===== src/rtl/joybus_pkg.sv =====
// Shared Joybus definitions for the transmitter and receiver.
//   - bit-cell timing in microseconds
//   - transmitter state and symbol encodings
//   - command byte values
package joybus_pkg;

    localparam int BIT_US   = 4;
    localparam int SHORT_US = 1;
    localparam int LONG_US  = 3;

    localparam logic [7:0] CMD_STATUS = 8'h00;
    localparam logic [7:0] CMD_POLL   = 8'h01;
    localparam logic [7:0] CMD_READ   = 8'h02;
    localparam logic [7:0] CMD_WRITE  = 8'h03;
    localparam logic [7:0] CMD_RESET  = 8'hFF;

    typedef enum logic [1:0] {IDLE, LOW, HIGH, STOP} tx_state_e;

    typedef enum logic [1:0] {SYM_ZERO, SYM_ONE, SYM_STOP} sym_e;

endpackage


===== src/rtl/joybus_symbol_gen.sv =====
// Joybus symbol waveform generator.
//   clk, rst  : clock, synchronous active-high reset
//   go, sym   : launch a ZERO, ONE or STOP symbol; accepted when idle or
//               in the last cycle of the current symbol (back-to-back)
//   tx_line   : registered line level, 1 = released, 0 = driven low
//   sym_done  : high in the last cycle of a symbol
//
// state | meaning
// IDLE  | line released, waiting for go
// LOW   | low part of a data bit
// HIGH  | high part of a data bit
// STOP  | low part of the stop bit
module joybus_symbol_gen
    import joybus_pkg::*;
#(
    parameter int US_CYCLES   = 25,
    parameter int STOP_LOW_US = 1
) (
    input  logic clk,
    input  logic rst,
    input  logic go,
    input  sym_e sym,
    output logic tx_line,
    output logic sym_done
);

    localparam int CW = $clog2(BIT_US * US_CYCLES);
    localparam logic [CW-1:0] SHORT_END = CW'(SHORT_US * US_CYCLES - 1);
    localparam logic [CW-1:0] LONG_END  = CW'(LONG_US * US_CYCLES - 1);
    localparam logic [CW-1:0] STOP_END  = CW'(STOP_LOW_US * US_CYCLES - 1);

    tx_state_e     state_q, state_d;
    logic [CW-1:0] cnt_q, cnt_d;
    sym_e          sym_q, sym_d;
    logic          line_q, line_d;
    logic [CW-1:0] low_end, high_end;

    always_comb begin
        state_d  = state_q;
        cnt_d    = cnt_q + CW'(1);
        sym_d    = sym_q;
        sym_done = 1'b0;
        low_end  = (sym_q == SYM_ONE) ? SHORT_END : LONG_END;
        high_end = (sym_q == SYM_ONE) ? LONG_END : SHORT_END;

        case (state_q)
            IDLE: cnt_d = '0;
            LOW: begin
                if (cnt_q == low_end) begin
                    state_d = HIGH;
                    cnt_d   = '0;
                end
            end
            HIGH: begin
                if (cnt_q == high_end) begin
                    state_d  = IDLE;
                    cnt_d    = '0;
                    sym_done = 1'b1;
                end
            end
            STOP: begin
                if (cnt_q == STOP_END) begin
                    state_d  = IDLE;
                    cnt_d    = '0;
                    sym_done = 1'b1;
                end
            end
            default: begin
                state_d = IDLE;
                cnt_d   = '0;
            end
        endcase

        // A go in the final cycle of a symbol chains the next one with no gap.
        if (go && (state_q == IDLE || sym_done)) begin
            state_d = (sym == SYM_STOP) ? STOP : LOW;
            sym_d   = sym;
            cnt_d   = '0;
        end

        // Line is registered from the next state so it tracks state_q exactly.
        line_d = !(state_d == LOW || state_d == STOP);
    end

    always_ff @(posedge clk) begin
        if (rst) begin
            state_q <= IDLE;
            cnt_q   <= '0;
            sym_q   <= SYM_ZERO;
            line_q  <= 1'b1;
        end else begin
            state_q <= state_d;
            cnt_q   <= cnt_d;
            sym_q   <= sym_d;
            line_q  <= line_d;
        end
    end

    assign tx_line = line_q;

endmodule


===== src/rtl/joybus_tx.sv =====
// Console-side Joybus transmitter: serialises 1-3 command bytes MSB first
// followed by a stop bit.
//   clk, rst  : clock, synchronous active-high reset
//   tx_start  : one-cycle request, samples tx_len and tx_data
//   tx_len    : byte count 1..3 (0 is ignored)
//   tx_data   : bytes, tx_data[23:16] sent first
//   JB_TX     : registered line level, 1 = released
//   tx_busy   : frame in progress
//   tx_done   : one-cycle pulse as the line is released after the stop bit
module joybus_tx
    import joybus_pkg::*;
#(
    parameter int US_CYCLES   = 25,
    parameter int STOP_LOW_US = 1
) (
    input  logic        clk,
    input  logic        rst,
    input  logic        tx_start,
    input  logic [1:0]  tx_len,
    input  logic [23:0] tx_data,
    output logic        JB_TX,
    output logic        tx_busy,
    output logic        tx_done
);

    logic        busy_q, busy_d;
    logic        done_q, done_d;
    logic        start_q, start_d;
    logic [23:0] sr_q, sr_d;
    logic [4:0]  bits_left_q, bits_left_d;
    logic        accept;
    logic        go;
    sym_e        sym;
    logic        sym_done;

    always_comb begin
        busy_d      = busy_q;
        done_d      = 1'b0;
        start_d     = 1'b0;
        sr_d        = sr_q;
        bits_left_d = bits_left_q;
        go          = 1'b0;
        sym         = sr_q[23] ? SYM_ONE : SYM_ZERO;

        // done_q blocks a start in the tx_done cycle itself.
        accept = tx_start && !busy_q && !done_q && (tx_len != 2'd0);

        if (accept) begin
            busy_d      = 1'b1;
            start_d     = 1'b1;
            sr_d        = tx_data;
            bits_left_d = {tx_len, 3'b000};
        end

        // start_q delays the first symbol by one cycle after acceptance.
        if (start_q) begin
            go = 1'b1;
        end else if (sym_done) begin
            if (bits_left_q != 5'd0) begin
                go          = 1'b1;
                sr_d        = {sr_q[22:0], 1'b0};
                bits_left_d = bits_left_q - 5'd1;
                if (bits_left_q == 5'd1)
                    sym = SYM_STOP;
                else
                    sym = sr_q[22] ? SYM_ONE : SYM_ZERO;
            end else begin
                busy_d = 1'b0;
                done_d = 1'b1;
            end
        end
    end

    always_ff @(posedge clk) begin
        if (rst) begin
            busy_q      <= 1'b0;
            done_q      <= 1'b0;
            start_q     <= 1'b0;
            sr_q        <= '0;
            bits_left_q <= '0;
        end else begin
            busy_q      <= busy_d;
            done_q      <= done_d;
            start_q     <= start_d;
            sr_q        <= sr_d;
            bits_left_q <= bits_left_d;
        end
    end

    joybus_symbol_gen #(
        .US_CYCLES   (US_CYCLES),
        .STOP_LOW_US (STOP_LOW_US)
    ) u_symbol_gen (
        .clk      (clk),
        .rst      (rst),
        .go       (go),
        .sym      (sym),
        .tx_line  (JB_TX),
        .sym_done (sym_done)
    );

    assign tx_busy = busy_q;
    assign tx_done = done_q;

endmodule


===== config.mk =====
export PLATFORM = ihp-sg13g2
export DESIGN_NAME = joybus_tx
export DESIGN_NICKNAME = d
export VERILOG_FILES = /design/src/rtl/joybus_pkg.sv /design/src/rtl/joybus_symbol_gen.sv /design/src/rtl/joybus_tx.sv
export SDC_FILE = /design/constraint.sdc
export NUM_CORES = 1
export LEC_CHECK = 0
export ABC_AREA = 0
export BUFFER_PORTS_ARGS = -buffer_cell sg13g2_buf_2
export CAP_MARGIN = 20
export CORE_MARGIN = 18
export CORE_UTILIZATION = 58
export DETAILED_ROUTE_END_ITERATION = 8
export GPL_ROUTABILITY_DRIVEN = 1
export PLACE_DENSITY = 0.88
export SETUP_SLACK_MARGIN = 0.1
export SLEW_MARGIN = 15
export SYNTH_ARGS = -nofsm -noshare
export SYNTH_HDL_FRONTEND = slang
export SYNTH_SLANG_ARGS = --single-unit

===== constraint.sdc =====
create_clock -name clk -period 1.4 [get_ports clk]
set_input_delay 0.21 -clock clk [delete_from_list [all_inputs] [get_ports clk]]
set_output_delay 0.21 -clock clk [all_outputs]
set_load 0.02 [all_outputs]

**After elaboration in Yosys (flattened, before gate mapping)**

Cells that the tools add are included.

- Add/sub/neg operators: 2
- Equal/unequal tests: 11
- Muxes and demuxes: 38
- Bitwise gates (word level): 1
- Reduce and logical (&&, ||, !) cells: 14

Operators with widths:

| cell | count |
|---|---|
| $mux W24 | 4 |
| $mux W7 | 5 |
| $pmux W7 S4 | 1 |
| $mux W5 | 4 |
| $mux W2 | 9 |
| $eq A7 B7 Y1 | 2 |
| $mux W1 | 13 |
| $eq A2 B2 Y1 const B | 4 |
| $add A7 B1 Y7 const B | 1 |
| $eq A7 B5 Y1 const B | 1 |
| $eq A2 B1 Y1 const B | 3 |
| $pmux W2 S3 | 1 |
| $eq A5 B1 Y1 const B | 1 |
| $reduce_bool A5 Y1 | 1 |
| $sub A5 B1 Y5 const B | 1 |
| $logic_and A1 B1 Y1 | 4 |
| $logic_not A1 Y1 | 3 |
| $reduce_or A3 Y1 | 1 |
| $logic_not A2 Y1 | 1 |
| $logic_or A1 B1 Y1 | 2 |
| $pmux W1 S2 | 1 |
| $reduce_bool A2 Y1 | 1 |
| $reduce_or A2 Y1 | 1 |
| $not A1 Y1 | 1 |

- Bits in registers: 44
- Output and inout bits: 3

**Longest topological paths before layout**

Gate-level depths: netlist of the first run.

- Depth in word-level cells: 13
- Mapped depth: 8

**Cells and area by module**

A second synthesis of the first run with hierarchy kept.

- Cells, all modules: 323
- Area, all modules: 4,877.0 sq um

Modules (own cells, without submodules):

| module | times used | cells each | area each (sq um) |
|---|---|---|---|
| joybus_tx | 1 | 223 | 3,414.6 |
| joybus_symbol_gen | 1 | 100 | 1,462.3 |

**Worst setup path before layout of the first run**

Ideal clock, no wire load.

- Path type: register to register
- From: reg u_symbol_gen.sym_q[1]
- To: reg sr_q[15]
- Library setup time: 0.131 ns
- Arrival: 1.042 ns
- Path slack: 0.226 ns
- Cell stages (with the launch flop): 9
- Buffers on the path: 2
- Cells stage by stage: dfrbpq_1 nand2b_1 nor2_1 mux2_1 nor2_2 buf_4 buf_8 a221oi_1 nor3_1

- Longest elaborated chain between the ends: 7

RTL lines:

| item | RTL line | RTL |
|---|---|---|
| from (decl) | joybus_symbol_gen.sv:34 | `sym_e sym_q, sym_d;` |
| from (signal assigned) | joybus_symbol_gen.sv:94 | `sym_q <= sym_d;` |
| $eq A2 B1 Y1 | joybus_symbol_gen.sv:44 | `high_end = (sym_q == SYM_ONE) ? LONG_END : SHORT_END;` |
| $mux W7 | joybus_symbol_gen.sv:44 |  |
| $eq A7 B7 Y1 | joybus_symbol_gen.sv:55 | `if (cnt_q == high_end) begin` |
| $mux W1 | joybus_symbol_gen.sv:55 |  |
| $pmux W1 S2 | joybus_symbol_gen.sv:46 | `case (state_q)` |
| $mux W24 | joybus_tx.sv:58 | `end else if (sym_done) begin` |
| $mux W24 | joybus_tx.sv:56 | `if (start_q) begin` |
| to (signal assigned) | joybus_tx.sv:85 | `sr_q <= sr_d;` |
| to (decl) | joybus_tx.sv:29 | `logic [23:0] sr_q, sr_d;` |

No other way between the ends.
A chain may end at the register's enable or synchronous reset.

**Worst setup path after layout of the first run**

- From: reg u_symbol_gen.cnt_q[1]
- To: reg bits_left_q[3]

- Longest elaborated chain between the ends: 5

RTL lines:

| item | RTL line | RTL |
|---|---|---|
| from (decl) | joybus_symbol_gen.sv:33 | `logic [CW-1:0] cnt_q, cnt_d;` |
| from (signal assigned) | joybus_symbol_gen.sv:93 | `cnt_q <= cnt_d;` |
| $eq A7 B5 Y1 / $eq A7 B7 Y1 (equally long branches) | joybus_symbol_gen.sv:62, joybus_symbol_gen.sv:55 |  |
| $mux W1 (on tied branches) | joybus_symbol_gen.sv:62, joybus_symbol_gen.sv:55 |  |
| $pmux W1 S2 (*) | joybus_symbol_gen.sv:46 |  |
| $mux W5 (*) | joybus_tx.sv:58 |  |
| $mux W5 (*) | joybus_tx.sv:56 |  |
| to (signal assigned) | joybus_tx.sv:86 | `bits_left_q <= bits_left_d;` |
| to (decl) | joybus_tx.sv:30 | `logic [4:0] bits_left_q, bits_left_d;` |

Mark *: on every way between the ends. The rest lies on a longest branch, timed or not.

==> results of run 1 <==
repair_timing:
action                                  CTS  global route
hold buffers                              0             0
resized for setup                         4            21
endpoints found under the setup margin   21            37
setup buffers                             1             8
pin swaps                                 1             6
report_power, final:
| group | switching, mW | total, mW | internal [mW] |
|---|---|---|---|
| logic | 0.116 | 0.200 | 0.0835 |
| registers | 0.0203 | 1.77 | 1.75 |
| clock network | 0.280 | 0.525 | 0.245 |
| total | 0.416 | 2.50 | 2.08 |
Yosys cell counts (3+ instances only):
cell	instances
mux2_1	5
a221oi_1	25
a21oi_1	8
buf_1	14
nor3_1	29
nor2_1	40
nand3_1	7
nand2_1	9
xnor2_1	7
and2_1	29
dfrbpq_1	44
nor4_1	3
inv_1	7
o21ai_1	15
buf_2	3
nor2b_1	7
nand2b_1	6
cell families after synthesis:
group                  count (synthesis)  share of synthesized area [%]
XOR/XNOR                               7                           2.31
AO/OA/AOI/OAI                         52                           14.1
flip-flops                            44                           49.1
multiplexers                           5                           2.07
other                                  1                          0.165
AND/OR/NAND/NOR                      139                           27.3
buffers and inverters                 27                           5.00
cell usage in the layout, fill, tap and decap left out, drive strengths merged:
cell and instances:
or3 1, xnor2 7, nand3 7, tiehi 44
nor3 29, buf 79, nor2b 7, o21ai 15
a21o 2, nor2 41, nand2b 6, nand3b 1
or2 1, nor4 3, a221oi 25, and2 29
a22oi 2, and3 2, nand4 2, inv 11
dfrbpq 44, a21oi 8, nand2 10, mux2 5
sequential cells by signal (all words and copies together), names as in the netlist:
name / flops
tx_busy: 1
u_symbol_gen.sym_q: 2
u_symbol_gen.state_q: 2
start_q: 1
sr_q: 24
bits_left_q: 5
u_symbol_gen.tx_line: 1
u_symbol_gen.cnt_q: 7
tx_done: 1
layer usage:
metal | vias up | share of wire, %
Metal5 | - | 0.36
Metal4 | 4 | 5.5
Metal3 | 87 | 39
Metal2 | 1010 | 55
Metal1 | 1171 | -
worst max-delay path, stage by stage, from the launching register on:
cell,delay [ps]
dfrbpq_2,220
nand3b_1,150
or3_1,170
o21ai_1,40
buf_2,120
nand2_2,120
buf_1,130
a221oi_1,160
area by class of cell:
class,count,area share [%]
multi-input combinational,203,37.9
inverter,7,0.710
clock buffer,9,2.43
sequential,44,40.3
tie,44,5.95
clock inverter,4,0.406
timing repair buffer,70,12.4
metrics by stage:
step / hold slack (ps) / worst slack, ps
floorplan: 261 / 226
global placement: 281 / 115
detailed placement: 292 / 56.5
CTS: 168 / 68.5
global route: 162 / 2.14
finish: 181 / 137
worst paths after layout:
path	end	slack [ps]	cells after the start
setup reg to reg	bits_left_q[3]$_SDFF_PP0_	140	7
setup / recovery	bits_left_q[3]$_SDFF_PP0_	140	7
hold / removal	sr_q[3]$_SDFF_PP0_	180	2
hold reg to reg	u_symbol_gen.cnt_q[0]$_SDFF_PP0_	300	1
==> impl_metrics.py, run 1 <==
metrics = {
    "flow_run": {
        "max_cap_violations": 0,
    },
    "route": {
        "drtIter0Drc": 185,
        "routed_wl_mm": 8.42,
        "drtPass1Iterations": 4,
        "wl_metal3_mm": 3.25,
        "ant_nets": 0,
        "drc": 0,
        "routed_via_density": 5.96,
        "wire_per_inst_um": 22.1,
        "route.metal4.wl_um": 464,
        "wl_metal2_mm": 4.67,
        "vias": 2272,
    },
    "synth": {
        "synthTopCellsByArea": "dfrbpq_1 49%, a221oi_1 8.3%, nor2_1 6.6%",
        "synth_area_um2": 4390,
        "synth_flop_cell": "dfrbpq_1",
        "syn_inst": 275,
        "yosysWarnings": 1,
        "yosysTopAreaCell": "dfrbpq_1",
        "postSynthAreaPerCell_um2": 16.0,
        "netlist.area_leader.share_pct": 49.1,
        "ys_seq_area_share_pct": 49.1,
        "synth.distinct_cells": 29,
        "ys_seq_elements": 44,
    },
    "die": {
        "fp.dieH_um": 123,
        "start_util_pct": 61.1,
        "fp.coreArea_um2": 7190,
        "tapCellCount": 0,
        "row_count": 22,
        "die_area_um2": 15100,
        "die_width_um": 123,
        "num_io_pins": 32,
    },
    "setup_path": {
        "r2r_start": "u_symbol_gen.cnt_q[1]$_SDFF_PP0_",
        "crit_path_start": "u_symbol_gen.cnt_q[1]$_SDFF_PP0_",
        "critPathKind": "reg -> reg",
        "cp_max_fo": 7,
        "cp-end-kind": "register",
        "crit_path_start_kind": "register",
        "worstPathRequired_ps": 1470,
        "critical_path_arrival_ps": 1340,
    },
    "clocking": {
        "cts.sinks": 44,
        "clock_path_buffers": 2,
        "clockRootBuffer": "buf_4",
        "htreeDepth": 3,
        "insertion_delay_ps": 220,
        "tritoncts": "done",
        "clk_pin_slew_worst_paths_ps": 50,
        "cts-buffers-inserted": 9,
    },
    "placement": {
        "placed_area_um2": 5030,
        "io_buffers": 31,
        "dp_cells": 359,
        "dp.final_hpwl_mm": 6.26,
        "gp_congestion": 0.490,
    },
    "cells_and_area": {
        "layout-drive-gt1-share_pct": 17.1,
        "seqCellArea_um2": 2160,
        "fillers": 339,
        "antennaDiodeCount": 0,
        "multi_input_area_um2": 2030,
        "area_growth_pct": 22.2,
        "fin_area_um2": 5370,
        "nNetsFinal": 408,
        "final_util_pct": 74.7,
        "fin_cells": 381,
    },
    "global_routing": {
        "grtUsagemetal4_pct": 0,
        "grt_pass1_vias": 2241,
        "grt_max_degree": 9,
        "metal2_usage_pct": 20.7,
        "grt_usage_pct": 7.56,
        "grtUsagemetal3_pct": 10.8,
        "grt-busiest-layer": "Metal2",
        "overflow": 0,
        "grt_pass1_wl_mm": 13.4,
        "antenna_found_initial": 0,
    },
    "sta": {
        "worst_pin_slew_ps": 228,
        "drv_fanout": 0,
        "clock-skew-final_ps": 3.84,
        "slew_headroom_pct": 90.9,
        "min_period_over_period_pct": 90.2,
        "max_clock_freq_mhz": 792,
        "hold_viol": 0,
        "slew_violations": 0,
        "min_period_ps": 1260,
        "setup_viol": 0,
        "finalSetupTns_ps": 0,
        "rsz0062_at_grt": "true",
    },
    "power": {
        "power_mw": 2.50,
        "leakagePower_nw": 141,
        "ir_drop_uv": 2760,
        "powerDensity_nw_per_um2": 466,
    },
    "status": {
        "outcome": "complete, no violations",
    },
    "min_path": {
        "min_path_type": "in -> reg",
        "min_from": "rst",
    },
}
No activity file was read; power rests on OpenSTA's default activity.
==> run 2, diff against run 1 <==
- MAX_ROUTING_LAYER: not set -> Metal4
- PLACE_DENSITY: 0.88 -> 0.83
==> run 2 against run 1 <==
Setup slack improved by 17 ps. Power down 0.31%. Critical path depth did not move. Critical endpoint is now sr_q[11]$_SDFF_PP0_.
==> impl_metrics.py, run 2 (synthesis gave the netlist of run 1 again) <==
metrics = {
    "cells_and_area": {
        "largest_register": "sr_q",
        "top_regs": "sr_q x24, u_symbol_gen.cnt_q x7, bits_left_q x5",
        "fillers": 328,
        "final_common_cell": "tiehi",
        "area_growth_pct": 22.8,
        "seqCellArea_um2": 2160,
        "layout-drive-gt1-share_pct": 16.3,
        "antennaDiodeCount": 0,
        "largest_register_ffs": 24,
        "fin_area_um2": 5390,
        "final_cell_mix": "44 x tiehi, 41 x dfrbpq_1, 40 x buf_2",
        "fin_cells": 386,
        "multi_input_area_um2": 2030,
        "nNetsFinal": 413,
        "final_util_pct": 75.1,
    },
    "setup_path": {
        "max_stage_delay_ps": 230,
        "crit_path_start_kind": "register",
        "path_cells": "nor3_2 > nand2_1 > buf_1 > buf_1 > buf_2 > a221oi_1 > nor3_1",
        "cp-end-kind": "register",
        "rrSetupSlack_ps": 150,
        "cp_max_fo": 7,
        "critical_path_arrival_ps": 1350,
        "cp_slowest_cell": "dfrbpq_1",
        "critPathKind": "reg -> reg",
        "worstPathRequired_ps": 1500,
        "crit_top_cell": "buf_1",
    },
    "power": {
        "power.switching_mw": 0.407,
        "comb_power_share_pct": 8.1,
        "p_seq_share_pct": 71.2,
        "powerDensity_nw_per_um2": 462,
        "ir_drop_uv": 2910,
        "p_clk_share_pct": 20.7,
        "power.internal_mw": 2.08,
        "swShare_pct": 16.4,
        "leakagePower_nw": 139,
    },
    "die": {
        "num_io_pins": 32,
        "fp.coreArea_um2": 7190,
        "fp.dieH_um": 123,
        "die_area_um2": 15100,
        "start_util_pct": 61.1,
        "die_width_um": 123,
        "tapCellCount": 0,
        "row_count": 22,
    },
    "sta": {
        "worst_pin_slew_ps": 234,
        "rsz0062_at_grt": "true",
        "finalSetupTns_ps": 0,
        "max_clock_freq_mhz": 803,
        "clock-skew-final_ps": 3.96,
        "finalWorstSetupSlack_ps": 154,
        "min_period_over_period_pct": 89.0,
        "slew_violations": 0,
        "drv_fanout": 0,
        "slew_headroom_pct": 90.7,
        "hold_viol": 0,
        "setup_viol": 0,
        "min_period_ps": 1250,
    },
    "clocking": {
        "cts.sinks": 44,
        "holdBufCountCts": 0,
        "clk_pin_slew_worst_paths_ps": 40,
        "clockRootBuffer": "buf_4",
        "htreeDepth": 3,
        "insertion_delay_ps": 220,
        "cts-buffers-inserted": 9,
        "tritoncts": "done",
        "clock_path_buffers": 2,
    },
    "placement": {
        "pre_cts_slack_ps": 25.0,
        "dp_cells": 362,
        "io_buffers": 31,
        "placed_area_um2": 5100,
        "gp_congestion": 0.593,
        "dp.final_hpwl_mm": 6.15,
    },
    "route": {
        "drtPass1Iterations": 4,
        "routed_via_density": 5.77,
        "routed_wl_mm": 7.99,
        "vias": 2226,
        "drc": 0,
        "wire_per_inst_um": 20.7,
        "drtIter0Drc": 139,
        "ant_nets": 0,
    },
    "global_routing": {
        "grt_usage_pct": 10.1,
        "grt_pass1_vias": 2271,
        "overflow": 0,
        "grt_pass1_wl_mm": 13.1,
        "antenna_found_initial": 0,
        "grt_max_degree": 9,
    },
    "min_path": {
        "min_path_type": "in -> reg",
    },
    "flow_run": {
        "max_cap_violations": 0,
    },
    "status": {
        "outcome": "complete, no violations",
    },
}
-- run 2: area by class of cell --
cell class                 instances  area share, %
sequential                        44           40.1
timing repair buffer              75           12.8
clock inverter                     4          0.404
inverter                           7          0.706
clock buffer                       9           2.42
tie                               44           5.92
multi-input combinational        203           37.7
-- run 2: path summary, 6_finish.rpt --
| path | from | to | cells after the start |
|---|---|---|---|
| min reg2reg | u_symbol_gen.cnt_q[0]$_SDFF_PP0_ | u_symbol_gen.cnt_q[0]$_SDFF_PP0_ | 1 |
| max | bits_left_q[0]$_SDFF_PP0_ | sr_q[11]$_SDFF_PP0_ | 7 |
| min | rst | sr_q[6]$_SDFF_PP0_ | 2 |
| max reg2reg | bits_left_q[0]$_SDFF_PP0_ | sr_q[11]$_SDFF_PP0_ | 7 |
-- run 2: layer usage --
layer	track usage [%]	vias to the layer above	routed length [um]	part of all wire, %
Metal5	-	-	0	0
Metal4	0.153	0	248	3.1
Metal3	10.3	71	3110	39
Metal2	20.0	973	4630	58
Metal1	-	1182	-	-
-- run 2: stage by stage --
stage          power (mW)  hold WS [ps]
6_report             2.49           161
3_3_place_gp         1.98           277
4_1_cts              2.50           152
2_1_floorplan        1.91           261
3_5_place_dp         1.99           278
5_1_grt              2.58           148
-- run 2: what timing repair did --
item	4_1_cts	5_1_grt
endpoints found under the setup margin	30	40
gates resized for setup	1	11
setup buffers	5	6
pin swaps	2	7
-- run 2: power groups by stage --
| stage | Clock (mW) | Combinational (mW) | Sequential, mW |
|---|---|---|---|
| 2_1_floorplan | 0 | 0.123 | 1.79 |
| 3_3_place_gp | 0 | 0.190 | 1.79 |
| 3_5_place_dp | 0 | 0.196 | 1.79 |
| 4_1_cts | 0.528 | 0.196 | 1.77 |
| 5_1_grt | 0.579 | 0.224 | 1.77 |
| 6_report | 0.516 | 0.202 | 1.77 |
-- run 2: worst max-delay path: cells and delay by family, from the launching register on --
| kind | cells | cell delay (ps) |
|---|---|---|
| buffers and inverters | 3 | 420 |
| and+or+nand+nor | 3 | 310 |
| DFF | 1 | 230 |
| AOI/OAI and AO/OA | 1 | 170 |
==> run 3, diff against run 2 <==
- ABC_CLOCK_PERIOD_IN_PS: not set -> 1400
- GPL_TIMING_DRIVEN: not set -> 0
==> run 3 against run 2 <==
Sequential share of layout area down 2.1 points. Non-clock buffer count up 17. Sequential cell count unchanged. First-iteration DRC count down 5.0%.
==> impl_metrics.py, run 3 (synthesis gave the netlist of run 1 again) <==
metrics = {
    "status": {
        "outcome": "complete, no violations",
    },
    "setup_path": {
        "critical_path_arrival_ps": 1400,
        "path_cells": "nand2b_2 > nor2_2 > mux2_2 > nor2_2 > buf_8 > buf_16 > buf_16 > buf_16 > a221oi_1 > nor3_2",
        "max_stage_delay_ps": 200,
        "cp_top_family": "simple AND/OR/NAND/NOR gates",
        "cp-end-kind": "register",
        "cp_slowest_cell": "mux2_2",
        "crit_top_cell": "buf_16",
        "path_buf_inv": 4,
        "crit_path_start_kind": "register",
        "worstPathRequired_ps": 1490,
        "critPathKind": "reg -> reg",
        "cp_max_fo": 8,
    },
    "clocking": {
        "clockRootBuffer": "buf_4",
        "tritoncts": "done",
        "clock_path_buffers": 2,
        "htreeDepth": 3,
        "holdBufCountCts": 0,
        "cts.sinks": 44,
        "insertion_delay_ps": 230,
        "cts-buffers-inserted": 9,
        "clk_pin_slew_worst_paths_ps": 50,
    },
    "global_routing": {
        "antenna_found_initial": 0,
        "grt-busiest-layer": "Metal2",
        "overflow": 0,
        "grt_pass1_vias": 2309,
        "grt_max_degree": 9,
        "grt_usage_pct": 10.7,
        "metal2_usage_pct": 21.3,
        "grtUsagemetal3_pct": 10.8,
        "grtUsagemetal4_pct": 0.0306,
        "grt_pass1_wl_mm": 13.6,
    },
    "cells_and_area": {
        "final_cell_mix": "44 x tiehi, 42 x buf_2, 38 x dfrbpq_1",
        "multi_input_area_um2": 2070,
        "nNetsFinal": 430,
        "area_growth_pct": 30.1,
        "largest_register_ffs": 24,
        "antennaDiodeCount": 0,
        "fillers": 306,
        "seqCellArea_um2": 2170,
        "top_regs": "sr_q x24, u_symbol_gen.cnt_q x7, bits_left_q x5",
        "layout-drive-gt1-share_pct": 21.6,
        "largest_register": "sr_q",
        "final_common_cell": "tiehi",
        "fin_area_um2": 5710,
    },
    "sta": {
        "min_period_ps": 1300,
        "hold_viol": 0,
        "max_clock_freq_mhz": 768,
        "clock-skew-final_ps": 6.43,
        "worst_pin_slew_ps": 218,
        "drv_fanout": 0,
        "slew_headroom_pct": 91.3,
        "rsz0062_at_grt": "true",
        "min_period_over_period_pct": 93.1,
        "setup_viol": 0,
        "slew_violations": 0,
    },
    "die": {
        "die_area_um2": 15100,
        "row_count": 22,
        "start_util_pct": 61.1,
        "num_io_pins": 32,
        "fp.dieH_um": 123,
        "die_width_um": 123,
        "tapCellCount": 0,
        "fp.coreArea_um2": 7190,
    },
    "placement": {
        "io_buffers": 30,
        "gp_congestion": 0.594,
        "dp.final_hpwl_mm": 6.10,
        "placed_area_um2": 5110,
    },
    "min_path": {
        "min_path_type": "in -> reg",
    },
    "route": {
        "ant_nets": 0,
        "routed_via_density": 5.65,
        "vias": 2275,
        "drc": 0,
        "routed_wl_mm": 8.50,
        "wire_per_inst_um": 21.1,
        "drtIter0Drc": 132,
        "drtPass1Iterations": 4,
    },
    "power": {
        "powerDensity_nw_per_um2": 440,
        "leakagePower_nw": 128,
        "power_mw": 2.52,
        "ir_drop_uv": 4370,
    },
    "flow_run": {
        "max_cap_violations": 0,
    },
}
run 3: cell types whose count changed in the layout (fill, tap and decap cells not counted), moves of 2 or more:
cell | previous run | this run
buf_4 | 10 | 17
buf_1 | 30 | 36
buf_16 | 0 | 3
dfrbpq_1 | 41 | 38
dfrbpq_2 | 3 | 6
buf_2 | 40 | 42
nand2_1 | 9 | 7
nand2_2 | 1 | 3
nor2_1 | 39 | 37
nor2_2 | 2 | 4
nor3_1 | 27 | 25
nor3_2 | 2 | 4
run 3: cell type report:
cell class / instances / area share (%)
buffer: 20 / 3.75
clock buffer: 9 / 2.29
clock inverter: 4 / 0.381
inverter: 7 / 0.667
multi-input combinational: 203 / 36.3
sequential: 44 / 37.9
tie: 44 / 5.59
timing repair buffer: 72 / 13.1
run 3: worst register-to-register path, delay by kind of cell, from the launching register on:
kind | cells | stage delay [ps]
AOI/OAI and AO/OA | 1 | 90
muxes | 1 | 200
buffers and inverters | 4 | 290
DFF | 1 | 190
and+or+nand+nor | 4 | 390
run 3: path summary, 6_finish.rpt:
path                                           start                          endpoint  slack, ps  cells after the start
setup / recovery  u_symbol_gen.sym_q[1]$_SDFFE_PP0P_               sr_q[12]$_SDFF_PP0_        100                     10
hold / removal                           tx_data[14]               sr_q[14]$_SDFF_PP0_        210                      3
hold reg to reg     u_symbol_gen.cnt_q[0]$_SDFF_PP0_  u_symbol_gen.cnt_q[0]$_SDFF_PP0_        300                      1
setup reg to reg  u_symbol_gen.sym_q[1]$_SDFFE_PP0P_               sr_q[12]$_SDFF_PP0_        100                     10
run 3: routing by layer:
layer | wire [um] | vias to the layer above
Metal1 | - | 1220
Metal2 | 4880 | 994
Metal3 | 3310 | 61
Metal4 | 320 | 0
Metal5 | 0 | -
run 3: metrics by stage:
stage                     hold slack [ps]  setup TNS (ps)  setup slack (ps)  util, %  instances
final                                 214               0              97.1     79.5        403
after global routing                  201               0              23.6     79.5        403
after CTS                             210               0              65.6     77.1        396
after detailed placement              289           -4190              -366     71.2        367
after global placement                274               0              49.8     69.3        348
after floorplan                       261               0               226        -        318
run 3: repair_timing:
item	4_1_cts	5_1_grt
setup endpoints to repair	32	36
setup buffers	16	7
gates cloned	0	0
gates resized for setup	26	29
pin swaps	11	19
run 3: report_power, final:
group | switching, mW | internal [mW]
combinational | 0.120 | 0.0961
sequential | 0.0195 | 1.76
clock | 0.280 | 0.245
